This run uses the ASAP7 PDK with modified .lib files. The gates' delay, capacitance and power values were changed, so the results differ from those of the original ASAP7. The other PDK files (.lef, .gds, wire RC) are unchanged.

<file path="src/rtl/stopwatch_lap.sv">
// Minutes:seconds stopwatch with run/pause FSM, prescaled tick, sticky wrap flag
// and a small FIFO of captured lap times.
module stopwatch_lap #(
   parameter int TICK_DIV  = 1,
   parameter int MIN_W     = 7,
   parameter int MAX_MIN   = 99,
   parameter int LAP_DEPTH = 4
) (
   input  logic                             clk,
   input  logic                             rst_n,
   input  logic                             start,
   input  logic                             stop,
   input  logic                             clear,
   input  logic                             lap,
   input  logic                             lap_rd,
   output logic [5:0]                       seconds,
   output logic [MIN_W-1:0]                 minutes,
   output logic [1:0]                       state,
   output logic                             overflow,
   output logic                             lap_valid,
   output logic [5:0]                       lap_sec,
   output logic [MIN_W-1:0]                 lap_min,
   output logic [$clog2(LAP_DEPTH+1)-1:0]   lap_count,
   output logic                             lap_ovf
);

   localparam int CNT_W = $clog2(LAP_DEPTH + 1);
   localparam int PTR_W = (LAP_DEPTH > 1) ? $clog2(LAP_DEPTH) : 1;
   localparam int PS_W  = (TICK_DIV > 1) ? $clog2(TICK_DIV) : 1;
   localparam logic [PS_W-1:0]  PS_LAST  = PS_W'(TICK_DIV - 1);
   localparam logic [PTR_W-1:0] PTR_LAST = PTR_W'(LAP_DEPTH - 1);
   localparam logic [CNT_W-1:0] CNT_FULL = CNT_W'(LAP_DEPTH);
   localparam logic [MIN_W-1:0] MIN_LAST = MIN_W'(MAX_MIN);

   typedef enum logic [1:0] {IDLE = 2'b00, RUNNING = 2'b01, PAUSED = 2'b10} state_e;

   state_e            state_q, state_d;
   logic              running, active;
   logic [PS_W-1:0]   presc_q, presc_d;
   logic [5:0]        sec_q, sec_d;
   logic [MIN_W-1:0]  min_q, min_d;
   logic              ovf_q, ovf_d;
   logic [PTR_W-1:0]  rd_ptr_q, rd_ptr_d, wr_ptr_q, wr_ptr_d;
   logic [CNT_W-1:0]  cnt_q, cnt_d;
   logic              lap_ovf_q, lap_ovf_d;
   logic              tick, push, pop, full, wr_en;
   logic [5:0]        sec_mem [LAP_DEPTH];
   logic [MIN_W-1:0]  min_mem [LAP_DEPTH];

   always_ff @(posedge clk or negedge rst_n) begin
      if (!rst_n) state_q <= IDLE;
      else        state_q <= state_d;
   end

   // clear beats stop beats start; start with stop never leaves IDLE/PAUSED
   always_comb begin
      state_d = state_q;
      if (clear) begin
         state_d = IDLE;
      end else begin
         case (state_q)
            IDLE:    if (start && !stop) state_d = RUNNING;
            RUNNING: if (stop)           state_d = PAUSED;
            PAUSED:  if (start && !stop) state_d = RUNNING;
            default: state_d = IDLE;
         endcase
      end
   end

   always_comb begin
      state   = state_q;
      running = (state_q == RUNNING);
      active  = (state_q != IDLE);
   end

   always_comb begin
      tick      = running && (presc_q == PS_LAST);
      full      = (cnt_q == CNT_FULL);
      pop       = lap_rd && (cnt_q != '0) && !clear;
      push      = lap && active && !clear;
      wr_en     = push && (!full || pop);
      presc_d   = presc_q;
      sec_d     = sec_q;
      min_d     = min_q;
      ovf_d     = ovf_q;
      rd_ptr_d  = rd_ptr_q;
      wr_ptr_d  = wr_ptr_q;
      cnt_d     = cnt_q;
      lap_ovf_d = lap_ovf_q;
      if (!active)      presc_d = '0;
      else if (running) presc_d = tick ? '0 : presc_q + 1'b1;
      if (tick) begin
         if (sec_q == 6'd59) begin
            sec_d = '0;
            if (min_q == MIN_LAST) begin
               min_d = '0;
               ovf_d = 1'b1;
            end else begin
               min_d = min_q + 1'b1;
            end
         end else begin
            sec_d = sec_q + 1'b1;
         end
      end
      if (pop)   rd_ptr_d = (rd_ptr_q == PTR_LAST) ? '0 : rd_ptr_q + 1'b1;
      if (wr_en) wr_ptr_d = (wr_ptr_q == PTR_LAST) ? '0 : wr_ptr_q + 1'b1;
      if (wr_en && !pop)      cnt_d = cnt_q + 1'b1;
      else if (pop && !wr_en) cnt_d = cnt_q - 1'b1;
      if (push && full && !pop) lap_ovf_d = 1'b1;
      if (clear) begin
         presc_d   = '0;
         sec_d     = '0;
         min_d     = '0;
         ovf_d     = 1'b0;
         rd_ptr_d  = '0;
         wr_ptr_d  = '0;
         cnt_d     = '0;
         lap_ovf_d = 1'b0;
      end
   end

   always_ff @(posedge clk or negedge rst_n) begin
      if (!rst_n) begin
         presc_q   <= '0;
         sec_q     <= '0;
         min_q     <= '0;
         ovf_q     <= 1'b0;
         rd_ptr_q  <= '0;
         wr_ptr_q  <= '0;
         cnt_q     <= '0;
         lap_ovf_q <= 1'b0;
      end else begin
         presc_q   <= presc_d;
         sec_q     <= sec_d;
         min_q     <= min_d;
         ovf_q     <= ovf_d;
         rd_ptr_q  <= rd_ptr_d;
         wr_ptr_q  <= wr_ptr_d;
         cnt_q     <= cnt_d;
         lap_ovf_q <= lap_ovf_d;
      end
   end

   // Storage is never read while empty, so it needs no reset
   always_ff @(posedge clk) begin
      if (wr_en) begin
         sec_mem[wr_ptr_q] <= sec_q;
         min_mem[wr_ptr_q] <= min_q;
      end
   end

   always_comb begin
      seconds   = sec_q;
      minutes   = min_q;
      overflow  = ovf_q;
      lap_count = cnt_q;
      lap_ovf   = lap_ovf_q;
      lap_valid = (cnt_q != '0);
      lap_sec   = lap_valid ? sec_mem[rd_ptr_q] : '0;
      lap_min   = lap_valid ? min_mem[rd_ptr_q] : '0;
   end

endmodule
</file>
<file path="config.mk">
export PLATFORM = asap7
export DESIGN_NAME = stopwatch_lap
export DESIGN_NICKNAME = d
export VERILOG_FILES = /design/src/rtl/stopwatch_lap.sv
export SDC_FILE = /design/constraint.sdc
export NUM_CORES = 1
export LEC_CHECK = 0
export BC_NLDM_LIB_FILES = /design/modified/asap7sc7p5t_AO_RVT_FF_nldm_211120.lib /design/modified/asap7sc7p5t_INVBUF_RVT_FF_nldm_220122.lib /design/modified/asap7sc7p5t_OA_RVT_FF_nldm_211120.lib /design/modified/asap7sc7p5t_SIMPLE_RVT_FF_nldm_211120.lib /design/modified/asap7sc7p5t_SEQ_RVT_FF_nldm_220123.lib
export BUFFER_PORTS_ARGS = -buffer_cell BUFx2_ASAP7_75t_R
export CAP_MARGIN = 20
export CORE_ASPECT_RATIO = 0.8
export CORE_MARGIN = 1.2
export CORE_UTILIZATION = 62
export CORNER = BC
export DETAILED_ROUTE_END_ITERATION = 10
export PLACE_DENSITY = 0.84
export SYNTH_ARGS = -nofsm -noshare
export SYNTH_HDL_FRONTEND = slang
export SYNTH_SLANG_ARGS = --single-unit
</file>
<file path="constraint.sdc">
# times in ps, capacitances in fF
create_clock -name clk -period 540 [get_ports clk]
set_input_delay 108 -clock clk [delete_from_list [all_inputs] [get_ports clk]]
set_output_delay 108 -clock clk [all_outputs]
set_load 2 [all_outputs]
</file>
<file path="asap7_excerpts/config.mk">
# Some lines of asap7/config.mk
# A value set with ?= is a default, which the design's own settings replace.
export DONT_USE_CELLS          = *x1p*_ASAP7* *xp*_ASAP7*
export DONT_USE_CELLS          += SDF* ICG*
export IO_PLACER_H             ?= M4
export IO_PLACER_V             ?= M5
export PLACE_DENSITY ?= 0.60
export MIN_ROUTING_LAYER       ?= M2
export MIN_CLK_ROUTING_LAYER   ?= M4
export MAX_ROUTING_LAYER       ?= M7
</file>
<file path="asap7_excerpts/tech.lef">
# Some lines of asap7/lef/asap7_tech_1x_201209.lef
LAYER M2
  TYPE ROUTING ;
  DIRECTION HORIZONTAL ;
  WIDTH 0.018 ;
  PITCH 0.045 0.036 ;
END M2
LAYER M3
  TYPE ROUTING ;
  DIRECTION VERTICAL ;
  PITCH 0.036 ;
  WIDTH 0.018 ;
END M3
LAYER M4
  TYPE ROUTING ;
  DIRECTION HORIZONTAL ;
  PITCH 0.048 ;
  WIDTH 0.024 ;
END M4
LAYER M5
  TYPE ROUTING ;
  DIRECTION VERTICAL ;
  PITCH 0.048 ;
  WIDTH 0.024 ;
END M5
LAYER M6
  TYPE ROUTING ;
  DIRECTION HORIZONTAL ;
  PITCH 0.064 ;
  WIDTH 0.032 ;
END M6
LAYER M7
  TYPE ROUTING ;
  DIRECTION VERTICAL ;
  PITCH 0.064 ;
  WIDTH 0.032 ;
  TYPE ROUTING ;
  DIRECTION VERTICAL ;
END M7
# Some lines of asap7/lef/asap7sc7p5t_28_R_1x_220121a.lef
SITE asap7sc7p5t
  CLASS CORE ;
  SIZE 0.054 BY 0.270 ;
END asap7sc7p5t
</file>
<file path="asap7_excerpts/setRC.tcl">
# Some lines of asap7/setRC.tcl
# Resistance in kohm and capacitance in fF, per um of wire. Final timing uses extracted values instead.
set_layer_rc -layer M2 -resistance 4.62311E-02 -capacitance 1.84542E-01
set_layer_rc -layer M3 -resistance 3.63251E-02 -capacitance 1.53955E-01
set_layer_rc -layer M4 -resistance 2.03083E-02 -capacitance 1.89434E-01
set_layer_rc -layer M5 -resistance 1.93005E-02 -capacitance 1.71593E-01
set_layer_rc -layer M6 -resistance 1.18619E-02 -capacitance 1.76146E-01
set_layer_rc -layer M7 -resistance 1.25311E-02 -capacitance 1.47030E-01
set_wire_rc -signal -resistance 3.23151E-02 -capacitance 1.73323E-01
set_wire_rc -clock -resistance 5.13971E-02 -capacitance 1.44549E-01
</file>
<file path="asap7_excerpts/modified/cells.lib">
/* modified .lib: these are not the original PDK's values */
/* Excerpt of the modified library that the flow read. Cells: for some kinds of gate, the type with
   the most instances after synthesis of the first run. Some cells of the worst setup path after
   layout of the first run are included. Delay tables are given for some arcs of that path, cut to
   the rows and columns near its slews and loads. Of an arc's conditions, only those that set its
   delay on the path are kept. The other tables are samples, cut to their first index points. All
   files have the units and conditions of the first. Other cells, attributes and tables are omitted.
   */
/* /design/modified/asap7sc7p5t_AO_RVT_FF_nldm_211120.lib (modified) */
library (asap7sc7p5t_AO_RVT_FF_nldm_211120) {
  delay_model : table_lookup;
  capacitive_load_unit (1,ff);
  leakage_power_unit : "1pW";
  time_unit : "1ps";
  voltage_unit : "1V";
  nom_voltage : 0.77;
  lu_table_template (delay_template_7x7_x1) {
    variable_1 : input_net_transition;
    variable_2 : total_output_net_capacitance;
  }
  cell (AO21x1_ASAP7_75t_R) {
    area : 0.08748;
    leakage_power () {
      value : 48.3889;
    }
    pin (Y) {
      direction : output;
      function : "(A1 * A2) + (B)";
      timing () {
        related_pin : "A1";
        timing_sense : positive_unate;
        timing_type : combinational;
        cell_rise (delay_template_7x7_x1) {
          index_1 ("5, 10");
          index_2 ("0.72, 1.44");
          values ( \
            "12.4286, 14.7214", \
            "13.3135, 15.6101" \
          );
        }
      }
    }
    pin (A1) {
      direction : input;
      capacitance : 0.632408;
      rise_capacitance : 0.632408;
      fall_capacitance : 0.623829;
    }
    pin (A2) {
      direction : input;
      capacitance : 0.646856;
      rise_capacitance : 0.646856;
      fall_capacitance : 0.646681;
    }
    pin (B) {
      direction : input;
      capacitance : 0.647152;
      rise_capacitance : 0.639354;
      fall_capacitance : 0.647152;
    }
  }
}
/* /design/modified/asap7sc7p5t_INVBUF_RVT_FF_nldm_220122.lib (modified) */
library (asap7sc7p5t_INVBUF_RVT_FF_nldm_211120) {
  lu_table_template (delay_template_7x7_x1) {
    variable_1 : input_net_transition;
    variable_2 : total_output_net_capacitance;
  }
  cell (BUFx2_ASAP7_75t_R) {
    area : 0.0729;
    leakage_power () {
      value : 54.7965;
    }
    pin (Y) {
      direction : output;
      function : "A";
      timing () {
        related_pin : "A";
        timing_sense : positive_unate;
        timing_type : combinational;
        cell_fall (delay_template_7x7_x1) {
          index_1 ("5, 10");
          index_2 ("1.44, 2.88, 5.76");
          values ( \
            "7.90311, 9.20724, 11.4584", \
            "8.86947, 10.1746, 12.4085" \
          );
        }
      }
    }
    pin (A) {
      direction : input;
      capacitance : 0.703991;
      rise_capacitance : 0.703991;
      fall_capacitance : 0.703581;
    }
  }
  cell (INVx1_ASAP7_75t_R) {
    area : 0.04374;
    leakage_power () {
      value : 22.8313;
    }
    pin (Y) {
      direction : output;
      function : "!A";
      timing () {
        related_pin : "A";
        timing_sense : negative_unate;
        timing_type : combinational;
        cell_fall (delay_template_7x7_x1) {
          index_1 ("40, 80");
          index_2 ("2.88, 5.76, 11.52");
          values ( \
            "18.3204, 26.7049, 40.0888", \
            "23.5406, 34.9144, 51.9743" \
          );
        }
      }
    }
    pin (A) {
      direction : input;
      capacitance : 0.683716;
      rise_capacitance : 0.683678;
      fall_capacitance : 0.683716;
    }
  }
}
/* /design/modified/asap7sc7p5t_OA_RVT_FF_nldm_211120.lib (modified) */
library (asap7sc7p5t_OA_RVT_FF_nldm_211120) {
  lu_table_template (delay_template_7x7_x1) {
    variable_1 : input_net_transition;
    variable_2 : total_output_net_capacitance;
  }
  power_lut_template (power_template_7x7_x1) {
    variable_1 : input_transition_time;
    variable_2 : total_output_net_capacitance;
  }
  cell (OA211x2_ASAP7_75t_R) {
    area : 0.11664;
    pin (Y) {
      direction : output;
      function : "(A1 * B * C) + (A2 * B * C)";
      timing () {
        related_pin : "C";
        timing_sense : positive_unate;
        timing_type : combinational;
        when : "(A1 * A2 * B)";
        cell_fall (delay_template_7x7_x1) {
          index_1 ("20, 40, 80, 160");
          index_2 ("1.44, 2.88");
          values ( \
            "20.4488, 22.3193", \
            "24.9894, 26.8612", \
            "32.7072, 34.6987", \
            "43.9112, 46.1021" \
          );
        }
      }
    }
    pin (A1) {
      direction : input;
      capacitance : 0.497873;
      rise_capacitance : 0.493708;
      fall_capacitance : 0.497873;
    }
    pin (A2) {
      direction : input;
      capacitance : 0.524785;
      rise_capacitance : 0.524462;
      fall_capacitance : 0.524785;
    }
    pin (B) {
      direction : input;
      capacitance : 0.402056;
      rise_capacitance : 0.402056;
      fall_capacitance : 0.395868;
    }
    pin (C) {
      direction : input;
      capacitance : 0.41148;
      rise_capacitance : 0.41148;
      fall_capacitance : 0.404011;
    }
  }
  cell (OA21x2_ASAP7_75t_R) {
    area : 0.10206;
    leakage_power () {
      value : 49.7251;
    }
    pin (Y) {
      direction : output;
      function : "(A1 * B) + (A2 * B)";
      timing () {
        related_pin : "A1";
        timing_sense : positive_unate;
        timing_type : combinational;
        cell_fall (delay_template_7x7_x1) {
          index_1 ("5, 10");
          index_2 ("1.44, 2.88, 5.76");
          values ( \
            "10.8728, 12.4636, 15.0992", \
            "11.5556, 13.1431, 15.7802" \
          );
        }
      }
      internal_power () {
        related_pin : "B";
        when : "(!A1 * A2)";
        rise_power (power_template_7x7_x1) {
          index_1 ("5, 10");
          index_2 ("1.44, 2.88, 5.76");
          values ( \
            "0.245421, 0.256779, 0.269435", \
            "0.238752, 0.249356, 0.262685" \
          );
        }
      }
    }
    pin (A1) {
      direction : input;
      capacitance : 0.568888;
      rise_capacitance : 0.56131;
      fall_capacitance : 0.568888;
    }
    pin (A2) {
      direction : input;
      capacitance : 0.596611;
      rise_capacitance : 0.596611;
      fall_capacitance : 0.596547;
    }
    pin (B) {
      direction : input;
      capacitance : 0.585415;
      rise_capacitance : 0.585415;
      fall_capacitance : 0.578912;
    }
  }
}
/* /design/modified/asap7sc7p5t_SIMPLE_RVT_FF_nldm_211120.lib (modified) */
library (asap7sc7p5t_SIMPLE_RVT_FF_nldm_250407) {
  lu_table_template (delay_template_7x7) {
    variable_1 : input_net_transition;
    variable_2 : total_output_net_capacitance;
  }
  power_lut_template (power_template_7x7) {
    variable_1 : input_transition_time;
    variable_2 : total_output_net_capacitance;
  }
  cell (AND3x1_ASAP7_75t_R) {
    area : 0.08748;
    cell_leakage_power : 38.6894;
    leakage_power () {
      value : 38.6894;
    }
    pin (Y) {
      direction : output;
      function : "(A * B * C)";
      timing () {
        related_pin : "A";
        timing_sense : positive_unate;
        timing_type : combinational;
        cell_rise (delay_template_7x7) {
          index_1 ("5, 10, 20");
          index_2 ("0.72, 1.44");
          values ( \
            "16.6758, 19.386", \
            "18.0052, 20.7004", \
            "20.6405, 23.3498" \
          );
        }
      }
    }
    pin (A) {
      direction : input;
      capacitance : 0.718654;
      rise_capacitance : 0.717664;
      fall_capacitance : 0.718654;
    }
    pin (B) {
      direction : input;
      capacitance : 0.673692;
      rise_capacitance : 0.673692;
      fall_capacitance : 0.661404;
    }
    pin (C) {
      direction : input;
      capacitance : 0.709959;
      rise_capacitance : 0.709959;
      fall_capacitance : 0.696826;
    }
  }
  cell (NAND2x1_ASAP7_75t_R) {
    area : 0.08748;
    cell_leakage_power : 35.7812;
    leakage_power () {
      value : 35.7812;
    }
    pin (Y) {
      direction : output;
      function : "(!A) + (!B)";
      timing () {
        related_pin : "A";
        timing_sense : negative_unate;
        timing_type : combinational;
        cell_rise (delay_template_7x7) {
          index_1 ("5, 10, 20");
          index_2 ("0.72, 1.44, 2.88");
          values ( \
            "6.9019, 8.68391, 12.1479", \
            "8.36064, 10.1533, 13.6409", \
            "10.9419, 13.0749, 16.7" \
          );
        }
      }
      internal_power () {
        related_pin : "B";
        rise_power (power_template_7x7) {
          index_1 ("5, 10, 20");
          index_2 ("0.72, 1.44, 2.88");
          values ( \
            "0.282301, 0.308647, 0.332752", \
            "0.257475, 0.280333, 0.306919", \
            "0.248699, 0.262373, 0.280718" \
          );
        }
      }
    }
    pin (A) {
      direction : input;
      capacitance : 1.01424;
      rise_capacitance : 1.01424;
      fall_capacitance : 0.982591;
    }
    pin (B) {
      direction : input;
      capacitance : 1.01572;
      rise_capacitance : 1.0142;
      fall_capacitance : 1.01572;
    }
  }
  cell (NOR2x1_ASAP7_75t_R) {
    area : 0.08748;
    cell_leakage_power : 26.6063;
    leakage_power () {
      value : 26.6063;
    }
    pin (Y) {
      direction : output;
      function : "(!A * !B)";
      timing () {
        related_pin : "A";
        timing_sense : negative_unate;
        timing_type : combinational;
        cell_rise (delay_template_7x7) {
          index_1 ("5, 10");
          index_2 ("0.72, 1.44, 2.88");
          values ( \
            "5.97205, 7.63477, 10.8868", \
            "7.04476, 8.76055, 12.0289" \
          );
        }
      }
    }
    pin (A) {
      direction : input;
      capacitance : 0.980496;
      rise_capacitance : 0.947475;
      fall_capacitance : 0.980496;
    }
    pin (B) {
      direction : input;
      capacitance : 0.993771;
      rise_capacitance : 0.993771;
      fall_capacitance : 0.992007;
    }
  }
  cell (OR3x1_ASAP7_75t_R) {
    area : 0.08748;
    cell_leakage_power : 44.4121;
    leakage_power () {
      value : 44.4121;
    }
    pin (Y) {
      direction : output;
      function : "(A) + (B) + (C)";
      timing () {
        related_pin : "A";
        timing_sense : positive_unate;
        timing_type : combinational;
        cell_rise (delay_template_7x7) {
          index_1 ("5, 10, 20");
          index_2 ("0.72, 1.44");
          values ( \
            "6.98987, 8.44627", \
            "7.97454, 9.43278", \
            "9.31952, 10.7988" \
          );
        }
      }
    }
    pin (A) {
      direction : input;
      capacitance : 0.575252;
      rise_capacitance : 0.575252;
      fall_capacitance : 0.574171;
    }
    pin (B) {
      direction : input;
      capacitance : 0.539605;
      rise_capacitance : 0.529285;
      fall_capacitance : 0.539605;
    }
    pin (C) {
      direction : input;
      capacitance : 0.568716;
      rise_capacitance : 0.557183;
      fall_capacitance : 0.568716;
    }
  }
  cell (TIEHIx1_ASAP7_75t_R) {
    area : 0.04374;
    cell_leakage_power : 0.371884;
    leakage_power () {
      value : 0.371884;
    }
    pin (H) {
      direction : output;
      function : "1";
    }
  }
  cell (XNOR2x1_ASAP7_75t_R) {
    area : 0.17496;
    cell_leakage_power : 66.3597;
    leakage_power () {
      value : 66.3597;
    }
    pin (Y) {
      direction : output;
      function : "(A * B) + (!A * !B)";
      timing () {
        related_pin : "A";
        timing_sense : non_unate;
        timing_type : combinational;
        cell_rise (delay_template_7x7) {
          index_1 ("5, 10");
          index_2 ("0.72, 1.44");
          values ( \
            "6.52379, 8.26697", \
            "7.90376, 9.61409" \
          );
        }
      }
    }
    pin (A) {
      direction : input;
      capacitance : 1.66441;
      rise_capacitance : 1.62021;
      fall_capacitance : 1.66441;
    }
    pin (B) {
      direction : input;
      capacitance : 1.68225;
      rise_capacitance : 1.6681;
      fall_capacitance : 1.68225;
    }
  }
}
/* /design/modified/asap7sc7p5t_SEQ_RVT_FF_nldm_220123.lib (modified) */
library (asap7sc7p5t_SEQ_RVT_FF_nldm_220123) {
  lu_table_template (delay_template_7x7) {
    variable_1 : input_net_transition;
    variable_2 : total_output_net_capacitance;
  }
  power_lut_template (passive_power_template_7x1) {
    variable_1 : input_transition_time;
  }
  cell (DFFASRHQNx1_ASAP7_75t_R) {
    area : 0.37908;
    pin (QN) {
      direction : output;
      function : "IQN";
      timing () {
        related_pin : "CLK";
        timing_sense : non_unate;
        timing_type : rising_edge;
        cell_rise (delay_template_7x7) {
          index_1 ("10, 20");
          index_2 ("5.76, 11.52");
          values ( \
            "62.6852, 80.6702", \
            "65.6399, 83.6182" \
          );
        }
      }
    }
    pin (CLK) {
      direction : input;
      capacitance : 0.442774;
      rise_capacitance : 0.442774;
      fall_capacitance : 0.442603;
    }
    pin (D) {
      direction : input;
      capacitance : 0.548618;
      rise_capacitance : 0.548618;
      fall_capacitance : 0.54605;
    }
    pin (RESETN) {
      direction : input;
      capacitance : 0.70656;
      rise_capacitance : 0.70656;
      fall_capacitance : 0.704267;
    }
    pin (SETN) {
      direction : input;
      capacitance : 1.02472;
      rise_capacitance : 1.02266;
      fall_capacitance : 1.02472;
    }
    ff (IQN,IQNN) {
      clear : "!SETN";
      clocked_on : "CLK";
      next_state : "!D";
      preset : "!RESETN";
    }
  }
  cell (DFFHQNx1_ASAP7_75t_R) {
    area : 0.2916;
    leakage_power () {
      value : 78.363;
    }
    pin (QN) {
      direction : output;
      function : "IQN";
    }
    pin (CLK) {
      direction : input;
      capacitance : 0.459369;
      rise_capacitance : 0.455355;
      fall_capacitance : 0.459369;
      internal_power () {
        when : "(!D * !QN)";
        fall_power (passive_power_template_7x1) {
          index_1 ("5, 10, 20");
          values ( \
            "0.773734, 0.767489, 0.76193" \
          );
        }
      }
    }
    pin (D) {
      direction : input;
      capacitance : 0.546788;
      rise_capacitance : 0.546788;
      fall_capacitance : 0.544945;
    }
    ff (IQN,IQNN) {
      clocked_on : "CLK";
      next_state : "!D";
    }
  }
}
</file>
The following results are with the modified .lib, not the original.
**The excerpt's cells in the synthesized netlist of the first run**

Cells by type:

| library cell | count | area of all instances (um2) |
|---|---|---|
| NAND2x1 | 81 | 7.086 |
| OA21x2 | 71 | 7.246 |
| DFFHQNx1 | 52 | 15.163 |
| INVx1 | 51 | 2.231 |
| OA211x2 | 30 | 3.499 |
| DFFASRHQNx1 | 25 | 9.477 |
| BUFx2 | 16 | 1.166 |
| AND3x1 | 14 | 1.225 |
| OR3x1 | 12 | 1.050 |
| AO21x1 | 9 | 0.787 |
| NOR2x1 | 5 | 0.437 |
| XNOR2x1 | 3 | 0.525 |
| TIEHIx1 | 1 | 0.044 |
| other types (16) | 63 | 6.576 |
| all cells | 433 | 56.512 |

**Worst setup path after layout of the first run, arc by arc**

With extracted wires. A load is pins plus wire; the timer also models wire resistance, so a delay can differ from the table's value at that load.

- Kind: reg-to-output
- Launch clock arrival: 27.8 ps

Arc by arc:

| library cell | arc | edges | input wire delay (ps) | slew at the input (ps) | output load (fF) | cell delay (ps) |
|---|---|---|---|---|---|---|
| DFFASRHQNx1 | CLK->QN | rise->rise | 0.0 | 17.6 | 9.80 | 76.7 |
| INVx1 | A->Y | rise->fall | 1.8 | 76.5 | 11.07 | 48.7 |
| OA211x2 | C->Y | fall->fall | 2.4 | 70.5 | 0.66 | 29.8 |
| OA21x2 | A1->Y | fall->fall | 0.1 | 6.8 | 0.81 | 10.4 |
| BUFx2 | A->Y | fall->fall | 0.1 | 4.7 | 2.20 | 8.4 |

- Arrival time: 206.4 ps
- Required time: 432.0 ps
- Path slack: 225.6 ps

The following results are with the modified .lib, not the original.
==> results of run 1 <==
area by class of cell:
type	count	area, um^2
clock inverter	6	0.525
clock buffer	10	0.773
multi-input combinational	270	26.9
tie	25	1.09
tap	62	1.81
fill	506	27.2
inverter	59	2.70
sequential	77	24.6
timing repair buffer	41	3.00
sequential cells by signal (all words and copies together) (netlist names):
| signal | flops |
|---|---|
| sec_mem | 24 |
| min_mem | 28 |
| lap_count | 3 |
| lap_ovf | 1 |
| rd_ptr_q | 2 |
| presc_q | 1 |
| state | 2 |
| minutes | 7 |
| overflow | 1 |
| seconds | 6 |
| wr_ptr_q | 2 |
layer usage:
layer / up-vias / routed length, um / GRT usage
M1: 1510 / - / -
M2: 2124 / 382 / 0.200
M3: 204 / 472 / 0.166
M4: 33 / 90 / 0.0266
M5: 0 / 31 / 0.0250
M6: 0 / 0 / 0
M7: - / 0 / 0
per-stage QoR:
stage	cell area, um^2	utilization
2_1_floorplan	57.6	-
3_3_place_gp	60.1	0.678
3_5_place_dp	60.1	0.678
4_1_cts	61.4	0.693
5_1_grt	61.4	0.693
6_report	61.4	0.693
worst max-delay path, delay by kind of cell, from the launching register on:
kind | cells | cell delay (ps)
DFF | 1 | 77
buffers and inverters | 2 | 57
AOI/OAI and AO/OA | 2 | 40
cells in the mapped netlist (all sizes together):
cell type | count | area share
AND2 | 9 | 0.014
AND3 | 14 | 0.022
AND4 | 3 | 0.0054
AND5 | 1 | 0.0021
AO21 | 9 | 0.014
AO22 | 1 | 0.0023
AO33 | 1 | 0.0026
AOI21 | 3 | 0.0062
AOI211 | 1 | 0.0031
BUF | 26 | 0.040
DFFASRHQN | 25 | 0.17
DFFHQN | 52 | 0.27
INV | 59 | 0.048
NAND2 | 81 | 0.13
NOR2 | 5 | 0.0077
OA21 | 71 | 0.13
OA211 | 30 | 0.062
OAI21 | 7 | 0.014
OAI22 | 1 | 0.0026
OR2 | 2 | 0.0031
OR3 | 12 | 0.019
OR4 | 10 | 0.018
OR5 | 3 | 0.0062
TIEHI | 1 | 0.00077
XNOR2 | 6 | 0.018
where the power goes:
part | switching, mW | total [mW] | leakage [nW] | internal [mW]
clock network | 0.0777 | 0.101 | 0.582 | 0.0238
logic | 0.0346 | 0.101 | 12.5 | 0.0666
registers | 0.0218 | 0.258 | 5.15 | 0.236
total | 0.134 | 0.461 | 18.3 | 0.327
worst max-delay path by stage:
stage | slack [ps] | cells past startpoint | startpoint | endpoint
2_1_floorplan | 303 | 4 | lap_count[1]$_DFFE_PN0P_ | lap_min[0]
3_3_place_gp | 265 | 4 | rd_ptr_q[0]$_DFFE_PN0P_ | lap_sec[2]
3_5_place_dp | 262 | 4 | rd_ptr_q[0]$_DFFE_PN0P_ | lap_sec[2]
4_1_cts | 228 | 4 | rd_ptr_q[0]$_DFFE_PN0P_ | lap_sec[2]
5_1_grt | 216 | 4 | rd_ptr_q[0]$_DFFE_PN0P_ | lap_sec[3]
6_report | 226 | 4 | rd_ptr_q[0]$_DFFE_PN0P_ | lap_sec[2]
cells by family (layout without fill, tap and decap cells):
group | Yosys count | after routing | synth area share
other | 1 | 25 | 0.000774
flip-flops | 77 | 77 | 0.436
AO/OA/AOI/OAI | 124 | 124 | 0.235
XOR/XNOR | 6 | 6 | 0.0178
buffers and inverters | 85 | 116 | 0.0880
AND/OR/NAND/NOR | 140 | 140 | 0.222
==> results, run 1 <==
- The flow ran to the end, and the final reports show no timing, DRC or antenna violations.
- The headroom to the max-slew limit is 0.592.
- The congestion estimate from routability-driven global placement came to 0.542.
- The overall global routing resource usage is 0.0854.
- For this run, the number of standard cells in the final layout without fillers is 550.
- The number of placed instances with taps included is 534.
- The die boundary height is 10.9 um.
- The total via count after detailed routing is 3871.
- From left edge to right edge, the die measures 13.1 um.
- The clock edge transition at the registers on the reported setup and hold paths is 18 ps.
- The number of nets in the layout is 490.
- In this run the number of H-tree levels came out at 3.
- The final routed wire length divided by cell count is 1.78 um.
- Clock tree synthesis selected as its root buffer the cell BUFx2.
- The post-cts gate resize count is 0.
- Walking the worst path, the cells encountered are INVx1 -> OA211x2 -> OA21x2 -> BUFx2.
- Setup slack on the critical path of the routed design comes to 226 ps.
- The post-route fraction of the period consumed by the critical path is 0.582.
- The die outline area is 143 um^2.
- The initial cell density of the core is 0.638.
- The max-cap check violation count is 0.
- The hold violation count in the final report is 0.
- The remaining antenna violation count after routing is 0.
- In this run the count of I/O pins placed on the die edge is 41.
- The startpoint identified for the worst hold timing path is sec_mem[2][4]$_DFFE_PP_.
- After floorplanning, the core was divided into 31 placement rows.
- Before CTS, the worst setup slack after placement is 262 ps.
- The number of sinks driven by the clock tree is 77.
- The maximum cell stage delay along the critical path is 77 ps.
- The power density over cell area is 7500 mW/mm^2.
- For the pin with the worst max-slew slack, the measured transition is 130 ps.
- TritonCTS built the clock tree.
- The type of the worst setup path is reg -> out.
- The number of setup buffers added after CTS is 0.
- Summing internal, switching and leakage power gives 0.461 mW.
- The region available for standard cell placement spans 88.6 um^2.
- Of all nets on the critical path, the largest fanout is 16.
- The detailed-route DRC error count is 0.
- The worst setup path is launched from a flop.
- The kind of end point of the critical path is an output port.
- The synthesized netlist occupies a cell area of 56.5 um^2.
- The worst ir drop on vdd is 2.92 mV.
- The number of global-route vias before repair was 3511.
- The post-DP HPWL is 675 um.
- The number of stages on the worst hold path is 2.
- In the final layout, the share of cells above drive strength 1 is 0.371.
- The post-synthesis sequential element count is 77.
- Entering global routing, the biggest net connects 54 pins.
- 0 antenna diodes ended up in the layout.
- Setup repair after global routing left no endpoint under its margin.
- The area overhead of the layout relative to synthesis is 8.64%.
- The data required time at the worst endpoint is 432 ps.
- The worst reg2reg path endpoint is min_mem[3][2]$_DFFE_PP_.
- The quantity of hold-fixing buffers added after cts is 0.
- For this run, the number of Yosys warnings is 1.
- The number of search-and-repair iterations in the first detailed-routing pass is 3.
- In this run the mean area of a mapped cell was 0.131 um^2.
- The number of cells on the worst reg-to-reg path is 5.
- The critical register-to-register path startpoint is state[0]$_DFFE_PN0P_.
- In this run, the number of DRC markers left after iteration 0 of detailed routing was 107.
- Setup violations remaining at the end of the flow were counted as 0.
- After technology mapping, the gate count stands at 433.
- The total count of max-transition violations in the final report was 0.
- Using the TritonRoute via totals, the vias-per-cell ratio works out to 7.04.
- The netlist uses 29 different library cells.
- The most common cell after layout, fill and taps aside is NAND2x1.
- The setup check on the worst reg-to-reg path leaves a slack of 308 ps.
- Counting along the longest clock path gives a buffer depth of 2.
- The arrival time reported for the critical path endpoint is 206 ps.
- The final critical delay including setup and external delays is 314 ps.
- The library cell contributing the largest single delay on the critical path is DFFASRHQNx1.
- The terminating pin of the worst hold path is sec_mem[2][4]$_DFFE_PP_.
- The sequential cell area fraction in the yosys report is 0.436.
- The first global-routing pass estimated 1610 um of wire.
- The number of buffers inserted during clock tree synthesis is 9.
- The residual overflow from global routing is 0.
- The worst slack on hold paths is 42.1 ps.
- Summed over all layers, the routed wires come to 977 um.
- Port buffering added 40 buffers.
- The fmax is 3180 MHz.
- The path class of the lowest-slack min-delay path is reg -> reg.
- The sum of negative setup slack is 0 ps.
- The clock insertion delay at the later pin of the skew report is 28 ps.
- The leakage dissipation is 18.3 nW.
- Leaving out fill and tap cells, the most frequent cells in the layout are NAND2x1, OA21x2, DFFHQNx1, INVx1, BUFx2.
- Across the routed clock network, the largest skew measured is 3.18 ps.
Note: power is estimated with default switching activity, not from simulation.
==> run 2, diff against run 1 <==
--- a/config.mk
+++ b/config.mk
@@ -10,10 +10,10 @@
 export CAP_MARGIN = 20
 export CORE_ASPECT_RATIO = 0.8
 export CORE_MARGIN = 1.2
-export CORE_UTILIZATION = 62
+export CORE_UTILIZATION = 54
 export CORNER = BC
 export DETAILED_ROUTE_END_ITERATION = 10
-export PLACE_DENSITY = 0.84
+export PLACE_DENSITY = 0.78
 export SYNTH_ARGS = -nofsm -noshare
 export SYNTH_HDL_FRONTEND = slang
 export SYNTH_SLANG_ARGS = --single-unit
==> constraint.sdc (replaced) <==
# times in ps, capacitances in fF
create_clock -name clk -period 270 [get_ports clk]
set_input_delay 54 -clock clk [delete_from_list [all_inputs] [get_ports clk]]
set_output_delay 54 -clock clk [all_outputs]
set_load 2 [all_outputs]
The following results are with the modified .lib, not the original.
==> results, run 2 (synthesis results as in run 1) <==
- Total power for the finished layout comes to 0.951 mW.
- The nature of the critical path startpoint is a flop.
- In the routed design, unresolved DRC markers number 0.
- In the final layout, the share of cells above drive strength 1 is 0.380.
- The die is 13.8 um wide.
- Across the VDD grid, the largest voltage drop is 4.21 mV.
- The fmax is 4070 MHz.
- CTS placed an instance of BUFx4 at the clock tree root.
- The area overhead of the layout relative to synthesis is 10.6%.
- Across the routed clock network, the largest skew measured is 2.30 ps.
- The worst pin sits at a relative slew slack of 0.744.
- The min-delay analysis places its worst path in the category in -> async.
- The critical path goes through AND3x1 -> INVx1 -> OA21x2 -> BUFx2.
- In this run the tool buffered the top-level ports with 40 buffer cells.
- The number of filler instances in the final layout is 565.
- The detailed router's first-iteration violation count is 68.
- TritonCTS built the clock tree.
- The core footprint is 102 um^2.
- The maximum root-to-sink buffer count is 2.
- By startpoint and endpoint, the worst setup path is classified as reg -> out.
- The placer congestion estimate is 0.568.
- The number of H-tree branching levels is 3.
- The residual overflow from global routing is 0.
- Leaving out fill and tap cells, the most frequent cell in the layout is NAND2x1.
- Dividing the detail-routed via count by the number of cells gives 6.96.
- After detailed routing, the average wire length per cell comes to 1.77 um.
- The die outline area is 160 um^2.
- The power density over cell area is 15200 mW/mm^2.
- Entering global routing, the biggest net connects 41 pins.
- The arrival time reported for the critical path endpoint is 192 ps.
- The final critical delay including setup and external delays is 246 ps.
- The library cell contributing the largest single delay on the critical path is DFFASRHQNx1.
- For this run, global-route usage on M4 was measured as 0.0245.
- For this configuration, the core starts out at a cell density of 0.557.
- The total wirelength of the detailed-routed design is 993 um.
- The worst setup path is captured at an output port.
- The largest fanout on the critical path is 15.
- Setup repair after global routing left no endpoint under its margin.
- The count of pins on the block boundary is 41.
- The number of buffers inserted by post-CTS setup repair is 0.
- The post-cts gate resize count is 0.
- The transition time at the pin with the least slew margin is 82.0 ps.
- The setup slack of the critical path after layout is 24.2 ps.
- At the end of the flow the core is filled with cells to 0.616.
- The number of flip-flops in the largest register is 28.
- The post-DP HPWL is 689 um.
- The maximum cell stage delay along the critical path is 69 ps.
- Summing over every cut layer, the via total after detailed routing is 3905.
- The flow ran to the end, and the final reports show no timing, DRC or antenna violations.
- 0 antenna diodes ended up in the layout.
- The number of search-and-repair iterations in the first detailed-routing pass is 2.
- Counting the buffers created by CTS gives 9.
- The wire length of the first global-routing pass is 1640 um.
- In the layout the commonest cells are NAND2x1, OA21x2, DFFHQNx1, INVx1, BUFx2.
- Once detail routing completed, the nets flagged for antenna violations numbered 0.
- The number of sinks driven by the clock tree is 77.
- For this design, the CTS-stage hold fixing added 0 buffers.
- The data required time at the worst endpoint is 216 ps.
- For the final routed database, the setup TNS stands at 0 ps.
- For this run, global-route usage on M3 was measured as 0.154.
- The max-cap check violation count is 0.
- The final setup violation count is 0.
- The total count of max-transition violations in the final report is 0.
- The register with the most flip-flops in the final layout is min_mem.
- In this run the most used layer during global routing was M2.
- The number of global-route vias before repair is 3572.
- In the global route stage, overall resource usage came out at 0.0774.
- The clock edge transition at the registers on the reported setup and hold paths is 11 ps.
- In the final design database the tool counted 497 nets.
- The clock insertion delay at the later pin of the skew report is 28 ps.
- Of the available clock period, the critical path in the final layout requires 0.910.
- Summed over all cells, the static leakage comes to 19.2 nW.
- The die boundary height is 11.6 um.
- The hold violation count in the final report is 0.
- Timing analysis after detailed placement gives a worst setup slack of 55.8 ps.
- In this run the core area contains 33 standard-cell rows.
- In the global route stage, M2 resource usage came out at 0.180.
[run 2: cell types whose count changed in the layout (fill, tap and decap cells not counted), sizes merged]
| cell | before | now |
|---|---|---|
| BUF | 51 | 60 |
| INV | 65 | 63 |
[run 2: final timing paths]
check / start / cells past startpoint / to / slack (ps)
hold reg to reg: min_mem[3][3]$_DFFE_PP_ / 2 / min_mem[3][3]$_DFFE_PP_ / 42
max in group asynchronous: rst_n / 1 / wr_ptr_q[1]$_DFFE_PN0P_ / 232
min in group clk: stop / 3 / state[0]$_DFFE_PN0P_ / 32
setup reg to reg: state[0]$_DFFE_PN0P_ / 6 / sec_mem[1][4]$_DFFE_PP_ / 65
hold / removal: rst_n / 1 / rd_ptr_q[0]$_DFFE_PN0P_ / 22
setup / recovery: lap_count[0]$_DFFE_PN0P_ / 4 / lap_min[4] / 24
[run 2: report_power, final]
| part | internal (mW) | switching (mW) |
|---|---|---|
| Combinational | 0.134 | 0.0681 |
| Clock | 0.0828 | 0.148 |
| Sequential | 0.475 | 0.0425 |
| Total | 0.692 | 0.259 |
[run 2: metal layers]
metal	part of all wire	routed length, um	vias to the layer above
M7	0	0	-
M6	0	0	0
M5	0.025	25	0
M4	0.083	82	29
M3	0.48	477	199
M2	0.41	406	2154
M1	-	-	1523
[run 2: through the flow]
stage	hold slack [ps]	area, um^2	instances
final	21.8	62.5	561
after global routing	19.9	62.5	561
after CTS	23.1	62.5	561
after detailed placement	41.8	60.9	545
after global placement	41.9	60.9	545
after floorplan	35.6	57.6	457
[run 2: final cells by class]
class | instances | area [um^2] | share of cell area
multi-input combinational | 270 | 26.9 | 0.430
sequential | 77 | 24.6 | 0.394
timing repair buffer | 48 | 3.67 | 0.0588
inverter | 59 | 2.70 | 0.0432
tap | 66 | 1.92 | 0.0308
clock buffer | 12 | 1.30 | 0.0208
tie | 25 | 1.09 | 0.0175
clock inverter | 4 | 0.321 | 0.00513
[run 2: worst max-delay path, delay by kind of cell, from the launching register on]
kind | cells | cell delay (ps)
buffers and inverters | 2 | 40
AND/OR/NAND/NOR | 1 | 31
AO/OA/AOI/OAI | 1 | 16
flip-flops | 1 | 69
==> run 3, diff against run 2 <==
==> constraint.sdc (replaced) <==
# times in ps, capacitances in fF
create_clock -name clk -period 270 [get_ports clk]
set_input_delay 54 -clock clk [delete_from_list [all_inputs] [get_ports clk]]
set_output_delay 54 -clock clk [all_outputs]
set_load 10 [all_outputs]
The following results are with the modified .lib, not the original.
==> results, run 3 (synthesis results as in run 1) <==
- The run finished with clean final reports.
- The clock tree from TritonCTS is done.
- The core footprint is 102 um^2.
- The filler-free cell count of the finished design is 561.
- From bottom edge to top edge, the die measures 11.6 um.
- The total count of max-transition violations in the final report is 0.
- The first routing iteration left 76 violations.
- The number of buffers inserted during clock tree synthesis is 9.
- The tree built by TritonCTS fans out to 77 sinks.
- Hold is met by 22.4 ps.
- The data required time at the worst endpoint is 216 ps.
- The signal on the critical path passes through AND3x1 -> INVx1 -> OA21x2 -> BUFx2.
- The nature of the critical path startpoint is a flop.
- The floorplan step defined a die boundary enclosing 160 um^2.
- The largest fanout on the critical path is 15.
- The final critical delay including setup and external delays is 246 ps.
- The first global-routing pass estimated 1620 um of wire.
- The total wirelength of the detailed-routed design is 986 um.
- The die is 13.8 um wide.
- The placer congestion estimate is 0.567.
- The hold violation count in the final report is 0.
- The number of port buffers is 40.
- The register with the most flip-flops in the layout has 28 of them.
- Measured in cells, the most critical reg-to-reg path has a length of 6.
- In the layout the commonest cells are NAND2x1, OA21x2, INVx1, DFFHQNx1, BUFx2.
- The number of buffers inserted by post-CTS setup repair is 0.
- The design draws 0.956 mW.
- The worst-case register-to-register setup slack is 60 ps.
- In the global route stage, overall resource usage came out at 0.0773.
- Setup slack on the critical path of the routed design comes to 24.1 ps.
- Detailed routing placed a total of 452 um of wire on M3.
- The wire length on M2 is 403 um.
- The clock tree synthesis step divided the H-tree into 3 levels.
- The worst reg2reg path endpoint is min_mem[2][4]$_DFFE_PP_.
- After detailed routing, the number of remaining DRC violations is 0.
- The tree is rooted in a BUFx4.
- Post-CTS repair changed the size of 0 cells.
- Setup repair after global routing left no endpoint under its margin.
- The library cell contributing the largest single delay on the critical path is DFFASRHQNx1.
- The area after detailed placement is 60.9 um^2.
- The final instance area is 62.5 um^2.
- The number of nets in the layout is 497.
- STA classifies the critical path endpoint as an output port.
- After detailed placement, the design holds a cell count of 545.
- The most common cell after layout, fill and taps aside is NAND2x1.
- For this configuration, the core starts out at a cell density of 0.557.
- The number of global-route vias before repair is 3471.
- The residual overflow from global routing is 0.
- The post-DP HPWL is 681 um.
- The mean number of vias per cell is 6.95.
- The quantity of hold-fixing buffers added after cts is 0.
- Derived from the worst setup path, the maximum achievable clock frequency is 4070 MHz.
- The power density over cell area is 15300 mW/mm^2.
- The maximum root-to-sink buffer count is 2.
- The arrival time reported for the critical path endpoint is 192 ps.
- Clock latency on the worst-skew pair, taken at its later pin, is 28 ps.
- Dividing the detail-routed wire length by the instance count gives 1.76 um.
- The routed design uses 100 um of M4 wire.
- The critical path is of the reg -> out type.
- Dividing the final minimum period by the clock period gives 0.911.
- The count of pins on the block boundary is 41.
- The clock arrives with 2.10 ps of skew.
- The sum of buffers and inverters on the critical path is 2.
- The sum of negative setup slack is 0 ps.
- The total number of placement rows is 33.
- The clock edge transition at the registers on the reported setup and hold paths is 11 ps.
- In this run the critical register-to-register path is launched from state[0]$_DFFE_PN0P_.
- The maximum number of pins on one net before global-route repair is 49.
- The detail route stage leaves a number of antenna-violating nets equal to 0.
- Max-cap violations in this run came to 0.
- The antenna diode count is 0.
- For this design the static power due to leakage is 19.2 nW.
- The share of cells above drive strength 1 is 0.376.
- The worst ir drop on vdd is 3.53 mV.
- The post-route core utilization is 0.615.
- The area overhead of the layout relative to synthesis is 10.6%.
- The top cell family by delay on the critical path is flip-flops.
- The register with the most flip-flops in the final layout is min_mem.
- In this run the tightest slew margin relative to its limit is 0.737.
- The transition time at the pin with the least slew margin is 84.2 ps.
- The number of search-and-repair iterations in the first detailed-routing pass is 4.
- Setup violations remaining at the end of the flow were counted as 0.
- The worst slack after detailed placement is 55.2 ps.
- The path class of the tightest hold or removal check is in -> async.
- The maximum cell stage delay along the critical path is 65 ps.
- The detailed router placed 3901 vias in this run.
[run 3: cell count changes in the layout (fill, tap and decap cells not counted)]
cell | before | now
INVx1 | 51 | 53
INVx3 | 2 | 0
BUFx3 | 7 | 6
BUFx4f | 0 | 1
[run 3: worst max-delay path by stage]
stage | cells past startpoint | to | slack, ps | startpoint
floorplan | 4 | lap_min[0] | 73 | lap_count[1]$_DFFE_PN0P_
global placement | 4 | lap_min[0] | 59 | lap_count[1]$_DFFE_PN0P_
detailed placement | 4 | lap_sec[3] | 55 | lap_count[1]$_DFFE_PN0P_
CTS | 4 | lap_sec[3] | 24 | lap_count[1]$_DFFE_PN0P_
global route | 4 | lap_sec[3] | 17 | lap_count[1]$_DFFE_PN0P_
finish | 4 | lap_min[0] | 24 | lap_count[1]$_DFFE_PN0P_
[run 3: cell type report]
class                           instances  area, um^2
Fill cell                             543        39.0
Multi-Input combinational cell        270        26.9
Sequential cell                        77        24.6
Timing Repair Buffer                   48        3.73
Inverter                               59        2.70
Tap cell                               66        1.92
Clock buffer                           12        1.27
Tie cell                               25        1.09
Clock inverter                          4       0.262
[run 3: per-layer routing]
| layer | vias up | GRT usage | part of all wire |
|---|---|---|---|
| M2 | 2122 | 0.187 | 0.41 |
| M6 | 0 | 0 | 0 |
| M4 | 35 | 0.0260 | 0.10 |
| M3 | 219 | 0.144 | 0.46 |
| M1 | 1525 | - | - |
| M5 | 0 | 0.0228 | 0.029 |
| M7 | - | 0 | 0 |
[run 3: power by group]
| group | total (mW) | internal, mW | switching, mW |
|---|---|---|---|
| registers | 0.518 | 0.476 | 0.0423 |
| logic | 0.217 | 0.134 | 0.0828 |
| clock network | 0.221 | 0.0787 | 0.142 |
| total | 0.956 | 0.689 | 0.267 |
